File: src/rtl/pit_table.sv
// Pending-interest table: matches returning data packets against stored interest
// prefixes, buffers a hit's payload and replays it as a header plus byte stream.
module pit_table #(
  parameter int ENTRIES    = 4,
  parameter int DATA_BYTES = 32
) (
  input  logic        clk,
  input  logic        rst,
  input  logic        SPI_to_PIT_bit,
  input  logic [5:0]  SPI_to_PIT_length,
  input  logic [63:0] SPI_to_PIT_prefix,
  input  logic        data_start,
  input  logic [63:0] data_prefix,
  input  logic        data_byte_valid,
  input  logic [7:0]  data_byte,
  output logic [63:0] PIT_to_SPI_prefix,
  output logic        PIT_to_SPI_start,
  output logic [7:0]  PIT_to_SPI_data,
  output logic        PIT_to_SPI_data_valid,
  output logic        busy,
  output logic        pit_full_drop,
  output logic        data_drop
);

  localparam int IW = (ENTRIES > 1) ? $clog2(ENTRIES) : 1;
  localparam int CW = (DATA_BYTES > 1) ? $clog2(DATA_BYTES) : 1;
  localparam logic [CW-1:0] LAST_CNT = CW'(DATA_BYTES - 1);

  typedef enum logic [2:0] {
    IDLE      = 3'd0,
    CAPTURE   = 3'd1,
    DISCARD   = 3'd2,
    SEND_HDR  = 3'd3,
    SEND_DATA = 3'd4
  } state_t;

  logic [ENTRIES-1:0] valid_r;
  logic [5:0]         len_r [ENTRIES];
  logic [63:0]        pfx_r [ENTRIES];
  logic [7:0]         buf_r [DATA_BYTES];

  state_t        state_r, state_s;
  logic [CW-1:0] cnt_r, cnt_s;
  logic [63:0]   lat_pfx_r, out_pfx_r;
  logic          start_r, start_s;
  logic          dv_r, dv_s;
  logic [7:0]    data_r, data_s;
  logic          drop_r, drop_s;
  logic          busy_r;
  logic          full_drop_r;
  logic          clr_s;

  logic          ins_hit_s, free_s, dat_hit_s;
  logic [IW-1:0] ins_idx_s, free_idx_s, dat_idx_s;

  assign PIT_to_SPI_prefix     = out_pfx_r;
  assign PIT_to_SPI_start      = start_r;
  assign PIT_to_SPI_data       = data_r;
  assign PIT_to_SPI_data_valid = dv_r;
  assign busy                  = busy_r;
  assign pit_full_drop         = full_drop_r;
  assign data_drop             = drop_r;

  // Table lookups; descending scan so the lowest index wins
  always_comb begin
    ins_hit_s  = 1'b0;
    ins_idx_s  = {IW{1'b0}};
    free_s     = 1'b0;
    free_idx_s = {IW{1'b0}};
    dat_hit_s  = 1'b0;
    dat_idx_s  = {IW{1'b0}};
    for (int i = ENTRIES - 1; i >= 0; i--) begin
      ins_hit_s  = ins_hit_s | (valid_r[i] & (pfx_r[i] == SPI_to_PIT_prefix));
      ins_idx_s  = (valid_r[i] && (pfx_r[i] == SPI_to_PIT_prefix)) ? IW'(i) : ins_idx_s;
      free_s     = free_s | ~valid_r[i];
      free_idx_s = (!valid_r[i]) ? IW'(i) : free_idx_s;
      dat_hit_s  = dat_hit_s | (valid_r[i] & (pfx_r[i] == data_prefix));
      dat_idx_s  = (valid_r[i] && (pfx_r[i] == data_prefix)) ? IW'(i) : dat_idx_s;
    end
  end

  // Data FSM next state and next registered outputs
  always_comb begin
    state_s = state_r;
    cnt_s   = cnt_r;
    start_s = 1'b0;
    dv_s    = 1'b0;
    data_s  = 8'h00;
    drop_s  = 1'b0;
    clr_s   = 1'b0;
    case (state_r)
      IDLE: begin
        if (data_start) begin
          if (dat_hit_s) begin
            state_s = CAPTURE;
            clr_s   = 1'b1;
          end else begin
            state_s = DISCARD;
            drop_s  = 1'b1;
          end
        end else begin
          state_s = IDLE;
        end
      end
      CAPTURE, DISCARD: begin
        drop_s = data_start;
        if (data_byte_valid) begin
          if (cnt_r == LAST_CNT) begin
            cnt_s   = {CW{1'b0}};
            state_s = (state_r == CAPTURE) ? SEND_HDR : IDLE;
            start_s = (state_r == CAPTURE);
          end else begin
            cnt_s = cnt_r + CW'(1);
          end
        end else begin
          cnt_s = cnt_r;
        end
      end
      SEND_HDR: begin
        drop_s  = data_start;
        state_s = SEND_DATA;
        cnt_s   = {CW{1'b0}};
        dv_s    = 1'b1;
        data_s  = buf_r[0];
      end
      SEND_DATA: begin
        drop_s = data_start;
        if (cnt_r == LAST_CNT) begin
          state_s = IDLE;
          cnt_s   = {CW{1'b0}};
        end else begin
          dv_s   = 1'b1;
          data_s = buf_r[cnt_r + CW'(1)];
          cnt_s  = cnt_r + CW'(1);
        end
      end
      default: begin
        state_s = IDLE;
        cnt_s   = {CW{1'b0}};
      end
    endcase
  end

  // Interest table; the hit clear comes first so a same-cycle insert can reinstall it
  always_ff @(posedge clk or negedge rst) begin
    if (!rst) begin
      valid_r     <= {ENTRIES{1'b0}};
      full_drop_r <= 1'b0;
      for (int i = 0; i < ENTRIES; i++) begin
        len_r[i] <= 6'd0;
        pfx_r[i] <= 64'd0;
      end
    end else begin
      full_drop_r <= SPI_to_PIT_bit & ~ins_hit_s & ~free_s;
      if (clr_s) valid_r[dat_idx_s] <= 1'b0;
      if (SPI_to_PIT_bit) begin
        if (ins_hit_s) begin
          valid_r[ins_idx_s] <= 1'b1;
          if (len_r[ins_idx_s] != SPI_to_PIT_length) len_r[ins_idx_s] <= SPI_to_PIT_length;
        end else if (free_s) begin
          valid_r[free_idx_s] <= 1'b1;
          len_r[free_idx_s]   <= SPI_to_PIT_length;
          pfx_r[free_idx_s]   <= SPI_to_PIT_prefix;
        end
      end
    end
  end

  // FSM state and registered outputs
  always_ff @(posedge clk or negedge rst) begin
    if (!rst) begin
      state_r   <= IDLE;
      cnt_r     <= {CW{1'b0}};
      lat_pfx_r <= 64'd0;
      out_pfx_r <= 64'd0;
      start_r   <= 1'b0;
      dv_r      <= 1'b0;
      data_r    <= 8'h00;
      drop_r    <= 1'b0;
      busy_r    <= 1'b0;
    end else begin
      state_r <= state_s;
      cnt_r   <= cnt_s;
      start_r <= start_s;
      dv_r    <= dv_s;
      data_r  <= data_s;
      drop_r  <= drop_s;
      busy_r  <= (state_s != IDLE);
      if (clr_s) lat_pfx_r <= data_prefix;
      if (start_s) out_pfx_r <= lat_pfx_r;
    end
  end

  // Payload buffer
  always_ff @(posedge clk) begin
    if ((state_r == CAPTURE) && data_byte_valid) buf_r[cnt_r] <= data_byte;
  end

endmodule

File: config.mk
export PLATFORM = ihp-sg13g2
export DESIGN_NAME = pit_table
export DESIGN_NICKNAME = d
export VERILOG_FILES = /design/src/rtl/pit_table.sv
export SDC_FILE = /design/constraint.sdc
export NUM_CORES = 1
export LEC_CHECK = 0
export BUFFER_PORTS_ARGS = -buffer_cell sg13g2_buf_2
export CAP_MARGIN = 20
export CELL_PAD_IN_SITES_DETAIL_PLACEMENT = 1
export CELL_PAD_IN_SITES_GLOBAL_PLACEMENT = 1
export CORE_MARGIN = 25
export CORE_UTILIZATION = 37
export DETAILED_ROUTE_END_ITERATION = 8
export PLACE_DENSITY_LB_ADDON = 0.1
export SLEW_MARGIN = 20
export SYNTH_ARGS = -nofsm -noshare
export SYNTH_HDL_FRONTEND = slang
export SYNTH_SLANG_ARGS = --single-unit
File: constraint.sdc
create_clock -name clk -period 3.5 [get_ports clk]
set_input_delay 0.35 -clock clk [delete_from_list [all_inputs] [get_ports clk]]
set_output_delay 0.35 -clock clk [all_outputs]
set_load 0.05 [all_outputs]
==> summary.txt, run 1 <==
status: finished, violations left
violated checks: fanout limit
hold buffers post-CTS: 0
TritonCTS Buffers: 100
sequential element share of the synthesized area: 49.6%
class of the worst hold path: in -> reg
routed len/inst: 56.2 um
Root Driver: buf_16
CP Max Fanout: 7
CTS Sinks: 664
startpoint types: flop
final wirelength: 190 mm
Unique masters post-synth: 39
DIE HEIGHT: 471 um
CP arrival: 3.07 ns
die area: 0.222 mm2
IO Count: 224
Worst setup EP type: flop
FF+latch count, synth: 664
later-pin clock latency in the skew report: 0.37 ns
max cap viols: 0
Metal3 wire len: 79.9 mm
# setup viols final: 0
Clock Skew: 0.0159 ns
initial DRC count: 1,791
max-fanout violation count: 1
vias in the first global route: 26,000
Ys Warns: 1
min Tclk post-route: 2.83 ns
Max-slew headroom: 69.9%
WP data required: 3.74 ns
power per cell area: 330 mW/mm2
Final Hold Viols: 0
post-CTS sizing: 0
via count: 24,100
DR top layer: Metal5
top cells by area, synth: dfrbpq_1 50%, mux2_1 18%, xor2_1 4.8%, mux4_1 4.4%, buf_16 4.1%
CTS tree: built
GRT Util Overall: 10.8%
Worst Max-Slew Pin Slew: 0.754 ns
final instance area: 0.0706 mm2
critical path class: reg -> reg
antenna violations before repair: 1
cell taking the most area after synthesis: dfrbpq_1
DRC: 0
gp weighted congestion: 0.627
input/output buffers: 217
Synth Area per Inst: 22.8 um2
antenna cells: 0
post-CTS setup buffers: 0
register clock-pin slew on the reported worst setup and hold paths: 0.03 ns
drt first pass iters: 5
RSZ-0062 raised after global routing: false
VDD IR max: 0.00452 V
largest buffer count on any clock path: 3
DR WL Metal4: 11.6 mm
Setup TNS: 0 ns
# Taps: 0
top cell type's share of synthesized area: 49.6%
Synth Flop Type: dfrbpq_1
area grow syn2layout: 7.71%
Metal2 WL: 98.0 mm
Final ANT Viol Nets: 0
Nets: 3,512
num rows: 110
GRT overflow: 0
Period Utilization, post-route: 80.9%
DP HPWL: 154 mm
share of layout cells above drive strength 1: 11.8%
largest net degree at the start of global routing: 17
Vias/cell: 7.13
Synth Instances: 2,876
Post-DP Area: 0.0655 mm2
Final Max Tran Viols: 0
most frequent cells in the layout: 664 x dfrbpq_1, 644 x mux2_1, 256 x tiehi
core area: 0.175 mm2
die width: 471 um
CTS H-Tree Depth: 4
P_leak: 6740 nW
starting density of the core: 37.5%
Cell Area, Synth: 0.0656 mm2
most common cell after layout, fill and taps aside: dfrbpq_1
Achievable Freq: 0.353 GHz
first-pass GRT wire length: 256 mm
[flip-flops by register name, summed over array words and instances, names as in the netlist]
register	cells
data_drop	1
lat_pfx_r	64
buf_r	256
state_r	2
PIT_to_SPI_start	1
busy	1
cnt_r	5
PIT_to_SPI_data	8
valid_r	4
pfx_r	256
PIT_to_SPI_prefix	64
pit_full_drop	1
PIT_to_SPI_data_valid	1
[per-layer routing]
metal,GRT usage (%),up-vias
Metal1,-,11300
Metal5,0,-
Metal2,26.2,12000
Metal3,16.7,743
Metal4,1.54,29
[path summary, 6_finish.rpt]
check	start	endpoint	slack [ns]	cells after the start
setup / recovery	pfx_r[230]$_DFFE_PN0P_	pfx_r[235]$_DFFE_PN0P_	0.67	9
hold / removal	data_start	data_drop$_DFF_PN0_	0.17	3
setup reg to reg	pfx_r[230]$_DFFE_PN0P_	pfx_r[235]$_DFFE_PN0P_	0.67	9
hold reg to reg	buf_r[0][1]$_DFFE_PP_	PIT_to_SPI_data[1]$_DFF_PN0_	0.31	2
max in group asynchronous	rst	PIT_to_SPI_prefix[56]$_DFFE_PN0P_	2.06	6
min in group asynchronous	rst	pfx_r[52]$_DFFE_PN0P_	0.49	2
[through the flow]
stage	power [mW]	cells	setup WS [ns]	util, %	hold slack, ns
2_1_floorplan	14.9	3131	1.59	-	0.272
3_3_place_gp	16.2	3263	0.506	37.5	0.306
3_5_place_dp	16.2	3263	0.490	37.5	0.306
4_1_cts	23.3	3376	0.733	40.4	0.0850
5_1_grt	23.9	3376	0.556	40.4	0.0930
6_report	23.3	3376	0.669	40.4	0.174
[logic make-up after synthesis]
family / Yosys count / share of synthesized area (%)
AO/OA/AOI/OAI: 175 / 2.82
XOR/XNOR: 334 / 7.40
buffers and inverters: 507 / 10.5
flip-flops: 664 / 49.6
multiplexers: 724 / 22.4
other: 1 / 0.0111
AND/OR/NAND/NOR: 471 / 7.24
[Yosys cell counts, types with 2 or more instances]
library cell and instances:
or3_1 2, xor2_1 215, a21o_1 5, xnor2_1 119, nand2b_1 84, mux4_1 76
buf_2 64, buf_8 54, nor2_2 2, mux2_2 4, a221oi_1 18, and2_1 4
buf_16 59, nor2b_1 79, inv_1 155, nand2_1 37, or4_1 7, a21oi_1 13
or2_1 4, nor4_1 68, mux2_1 644, o21ai_1 56, buf_4 37, nor3_1 21
dfrbpq_1 664, nand3_1 18, nor2_1 39, nor4_2 18, a22oi_1 83, nand4_1 74
buf_1 137, and4_1 9
[power by group]
| part | internal [mW] | switching, mW | total, mW |
|---|---|---|---|
| combinational | 2.17 | 2.01 | 4.18 |
| clock | 4.68 | 2.42 | 7.10 |
| sequential | 11.2 | 0.764 | 12.0 |
[layout make-up]
cell class,count,area (um2)
Sequential cell,664,32500
Inverter,156,851
Timing Repair Buffer,483,4140
Fill cell,11100,104000
Clock buffer,113,5130
Multi-Input combinational cell,1704,26100
Tie cell,256,1860
[critical path: stages, from the launching register on]
cell      delay (ns)
dfrbpq_1        0.25
xor2_1          0.33
nor4_2          0.26
nand4_1         0.23
nor4_1          0.29
nand4_1         0.34
nand3b_1        0.23
or4_2           0.29
buf_1           0.28
mux2_1          0.22
(Power assumes the default switching activity.)
==> run 2: changes to the inputs <==
clock period = 2.6 ns   (was 3.5 ns; I/O delays follow)
==> run 2 against run 1 <==
The run still ends with fanout limit unresolved. Global-route usage rose by 0.29 points. Count of clock-buffer cells in the layout did not move. Cell count rose by 4.5%. Design area rose by 2.8%. Non-clock buffer count rose by 148.
==> summary.txt, run 2 (synthesis gave the netlist of run 1 again) <==
status: finished, violations left
violated checks: fanout limit
fin util: 41.5%
# Taps: 0
# setup viols final: 0
critical path class: reg -> reg
num rows: 110
RSZ-0062 raised after global routing: false
area grow syn2layout: 10.7%
post-CTS setup buffers: 0
largest buffer count on any clock path: 3
P_leak: 6620 nW
vias in the first global route: 26,500
Nets: 3,660
CTS H-Tree Depth: 4
IO Count: 224
GRT Util Overall: 11.1%
CTS tree: built
VDD IR max: 0.0122 V
starting density of the core: 37.5%
final wirelength: 195 mm
power per cell area: 435 mW/mm2
Filler Cell Count: 11,100
final instance area: 0.0726 mm2
gp weighted congestion: 0.619
GRT overflow: 0
Achievable Freq: 0.399 GHz
routed len/inst: 55.3 um
Hold Crit Depth: 3
startpoint types: flop
later-pin clock latency in the skew report: 0.37 ns
Vias/cell: 7.02
Final Hold Viols: 0
die area: 0.222 mm2
Final Max Tran Viols: 0
share of layout cells above drive strength 1: 13.3%
Final ANT Viol Nets: 0
via count: 24,800
most frequent cells in the layout: 664 x dfrbpq_1, 644 x mux2_1, 305 x buf_1
min Tclk post-route: 2.50 ns
Worst Max-Slew Pin Slew: 0.592 ns
drt first pass iters: 5
largest registers: buf_r (256), pfx_r (256)
Period Utilization, post-route: 96.3%
final cell count without fillers: 3,527
max-fanout violation count: 2
core area: 0.175 mm2
initial DRC count: 1,990
CTS Sinks: 664
largest net degree at the start of global routing: 17
Hold WS: 0.122 ns
R2R depth: 12
most common cell after layout, fill and taps aside: dfrbpq_1
CP Max Fanout: 8
GRT busiest layer: Metal2
Power Total: 31.6 mW
WP data required: 2.84 ns
first-pass GRT wire length: 263 mm
die width: 471 um
DRC: 0
input/output buffers: 217
Clock Skew: 0.0229 ns
Metal2 Use GR: 27.6%
Root Driver: buf_16
DP HPWL: 160 mm
routing usage on Metal3: 16.7%
register clock-pin slew on the reported worst setup and hold paths: 0.03 ns
DIE HEIGHT: 471 um
post-CTS sizing: 0
Inst Count DP: 3,410
Max-slew headroom: 76.4%
Post-DP Area: 0.0674 mm2
Metal4 Usage GRT: 1.44%
Worst setup EP type: flop
max cap viols: 0
class of the worst hold path: in -> reg
CP arrival: 2.74 ns
antenna violations before repair: 2
TritonCTS Buffers: 100
==> run 2: critical path, stage by stage, from the launching register on <==
cell and delay, ns:
dfrbpq_1 0.19, buf_1 0.12, xnor2_1 0.27, nand4_1 0.34, nor4_2 0.16, nand4_1 0.27, buf_1 0.15, nor4_2 0.19
nor4_1 0.11, nor2_2 0.10, buf_4 0.18, buf_2 0.14, mux2_1 0.17
==> run 2: path summary, 6_finish.rpt <==
path	start	endpoint	slack [ns]
min in group asynchronous	rst	pfx_r[6]$_DFFE_PN0P_	0.45
setup reg to reg	pfx_r[158]$_DFFE_PN0P_	lat_pfx_r[10]$_DFFE_PN0P_	0.1
hold / removal	SPI_to_PIT_bit	valid_r[1]$_DFF_PN0_	0.12
setup / recovery	pfx_r[158]$_DFFE_PN0P_	lat_pfx_r[10]$_DFFE_PN0P_	0.1
max in group asynchronous	rst	pfx_r[35]$_DFFE_PN0P_	1.48
hold reg to reg	buf_r[31][1]$_DFFE_PP_	buf_r[31][1]$_DFFE_PP_	0.31
==> run 2: report_power, final <==
group	internal, mW	switching, mW
Sequential	15.1	1.03
Clock	6.30	3.30
Combinational	3.03	2.79
Total	24.5	7.12
==> run 2: per-stage QoR <==
stage                     worst slack [ns]  setup TNS, ns
after floorplan                      0.784              0
after global placement             -0.0226         -0.127
after detailed placement           -0.0150        -0.0152
after CTS                            0.154              0
after global routing                0.0246              0
final                               0.0952              0
==> run 2: layout make-up <==
class	instances	area, um2	share of cell area, %
diodes	3	16.3	0.0225
clock buffers	113	5130	7.06
inverters	156	851	1.17
multi-input cells	1704	26100	36.0
flip-flops and latches	664	32500	44.8
tie cells	256	1860	2.56
repair buffers	631	6110	8.42
==> run 2: timing repair <==
item,CTS,global route
hold buffers,1,0
endpoints found under the setup margin,0,0
hold endpoints to repair,1,0
==> run 2: layer usage <==
layer	up-vias	wire, um
Metal1	11600	-
Metal3	835	81100
Metal5	-	76
Metal4	24	11900
Metal2	12300	102000
==> run 3: changes to the inputs <==
ABC_AREA = 1   (was unset)
GPL_TIMING_DRIVEN = 0   (was unset)
SLEW_MARGIN = unset   (was 20)
==> run 3 against run 2 <==
The flow finishes with violations (fanout limit, setup timing). Total power rose by 9.9%. Die area rose by 15%. Clock power grew 2%. Hold slack got worse by 0.025 ns.
==> summary.txt, run 3 <==
status: finished, violations left
violated checks: fanout limit, setup timing
most frequent cells in the layout: 1,214 x nand2_1, 661 x dfrbpq_1, 404 x nor2_1
DRC: 0
# Taps: 0
CTS tree: built
first-pass GRT wire length: 405 mm
largest registers: buf_r (256), pfx_r (256)
max cap viols: 0
Final Max Tran Viols: 0
Unique masters post-synth: 34
routed len/inst: 51.6 um
# setup viols final: 22
Period Utilization, post-route: 102%
initial DRC count: 3,767
P_leak: 7440 nW
GRT Util Overall: 15.1%
GRT overflow: 0
via count: 39,700
Root Driver: buf_16
Synth Area per Inst: 15.1 um2
gp weighted congestion: 0.615
DP HPWL: 256 mm
FF+latch count, synth: 664
final wirelength: 307 mm
num rows: 120
sequential element share of the synthesized area: 42.3%
vias in the first global route: 39,900
Power Total: 34.7 mW
VDD IR max: 0.0188 V
die area: 0.256 mm2
most frequent cells after synthesis: 1,214 x nand2_1, 664 x dfrbpq_1, 405 x nor2_1, 383 x o21ai_1, 340 x nand2_2
critical path class: in -> reg
Final Hold Viols: 0
Synth Flop Type: dfrbpq_1
Worst Max-Slew Pin Slew: 0.583 ns
WP data required: 2.84 ns
antenna violations before repair: 3
Ys Warns: 1
DIE HEIGHT: 506 um
later-pin clock latency in the skew report: 0.37 ns
Clock Skew: 0.0236 ns
Hold Crit Depth: 3
final cell count without fillers: 5,960
largest buffer count on any clock path: 3
share of layout cells above drive strength 1: 21.1%
Achievable Freq: 0.377 GHz
antenna cells: 0
CP peak stage delay: 0.44 ns
core area: 0.206 mm2
most common cell after layout, fill and taps aside: nand2_1
cell taking the most area after synthesis: dfrbpq_1
max-fanout violation count: 1
drt first pass iters: 7
min Tclk post-route: 2.65 ns
Nets: 6,096
Cell Area, Synth: 0.0769 mm2
largest net degree at the start of global routing: 17
top cell type's share of synthesized area: 42.3%
fin util: 42.8%
input/output buffers: 106
most frequent cell after synthesis: nand2_1
RSZ-0062 raised after global routing: false
Final ANT Viol Nets: 0
top cells by area, synth: dfrbpq_1 42%, nand2_1 11%, buf_8 5.2%, nand2_2 4.8%, o21ai_1 4.5%
CP Max Fanout: 8
slowest CP cell: buf_1
Worst setup EP type: flop
starting density of the core: 37.3%
R2R depth: 19
CP arrival: 2.89 ns
TritonCTS Buffers: 100
CTS Sinks: 664
final worst setup slack: -0.0491 ns
CTS H-Tree Depth: 4
Synth Instances: 5,084
startpoint types: primary input
Max-slew headroom: 76.8%
IO Count: 224
class of the worst hold path: in -> reg
area grow syn2layout: 14.9%
Inst Count DP: 5,803
CP cell instances: buf_16, buf_1, inv_4, o21ai_1, nor2_1, nand3_1, nor2_1, nand3_1, nor2b_2, buf_8, buf_2, nand3_1, buf_8, buf_8, buf_16, buf_2, nand2_2, nand2_1
register clock-pin slew on the reported worst setup and hold paths: 0.03 ns
die width: 506 um
Vias/cell: 6.66
Hold WS: 0.0965 ns
power per cell area: 393 mW/mm2
## run 3: cell types whose count changed in the layout (fill, tap and decap cells not counted), sizes merged, moves of 230 or more
cell   before   now
buf       743  1128
mux2      648    64
nand2      37  1554
nand3      18   248
nor2       41   439
o21ai      56   383
## run 3: worst paths after layout
kind | from | end | slack, ns
setup / recovery | SPI_to_PIT_prefix[58] | pfx_r[178]$_DFFE_PN0P_ | -0.05
hold / removal | SPI_to_PIT_prefix[10] | pfx_r[10]$_DFFE_PN0P_ | 0.1
setup reg to reg | pfx_r[141]$_DFFE_PN0P_ | pfx_r[178]$_DFFE_PN0P_ | 0.10
hold reg to reg | lat_pfx_r[17]$_DFFE_PN0P_ | lat_pfx_r[17]$_DFFE_PN0P_ | 0.28
max in group asynchronous | rst | pfx_r[56]$_DFFE_PN0P_ | 0.88
min in group asynchronous | rst | PIT_to_SPI_prefix[25]$_DFFE_PN0P_ | 0.40
## run 3: worst max-delay path: cells and delay by family
| family | cells | cell delay (ns) |
|---|---|---|
| AOI/OAI and AO/OA | 1 | 0.23 |
| buffers and inverters | 9 | 1.51 |
| and+or+nand+nor | 8 | 0.86 |
## run 3: power by group
group | switching (mW) | internal (mW)
registers | 0.906 | 15.7
logic | 5.45 | 2.92
clock network | 3.45 | 6.30
total | 9.80 | 24.9
## run 3: area by class of cell
type	instances	area, um2
Timing Repair Buffer	508	4440
Tie cell	256	1860
Sequential cell	664	32500
Inverter	342	2410
Fill cell	14400	118000
Multi-Input combinational cell	3527	32100
Buffer	550	9880
Clock buffer	113	5130
## run 3: through the flow
step	worst slack, ns	TNS, ns	area [um2]
after global routing	0.000193	0	88300
after floorplan	1.09	0	78800
after detailed placement	-1.15	-198.84	82300
final	-0.0491	-0.486	88300
after CTS	0.00168	0	88200
after global placement	-3.79	-1343.71	79700
## run 3: cell families (layout without fill, tap and decap cells)
family | Yosys count | count (layout) | share of synthesized area [%]
xor gates and xnor gates | 143 | 143 | 2.70
and+or+nand+nor | 2686 | 2686 | 29.6
muxes | 64 | 64 | 1.51
DFF | 664 | 664 | 42.3
buffers and inverters | 892 | 1513 | 16.0
AOI/OAI and AO/OA | 634 | 634 | 7.96
other | 1 | 256 | 0.00944
## run 3: layer usage
| metal | track usage (%) | vias to the layer above | share of wire, % | wire length [um] |
|---|---|---|---|---|
| Metal1 | - | 18500 | - | - |
| Metal2 | 30.0 | 19200 | 40 | 124000 |
| Metal3 | 29.1 | 1730 | 53 | 161000 |
| Metal4 | 0.754 | 226 | 5.5 | 17000 |
| Metal5 | 0.488 | - | 1.5 | 4610 |
## run 3: what timing repair did
action	in CTS	in global routing
setup buffers	0	1
hold buffers	42	1
endpoints found under the setup margin	219	173
pin swaps	2	3
endpoints found under the hold margin	43	1
gates resized for setup	43	27
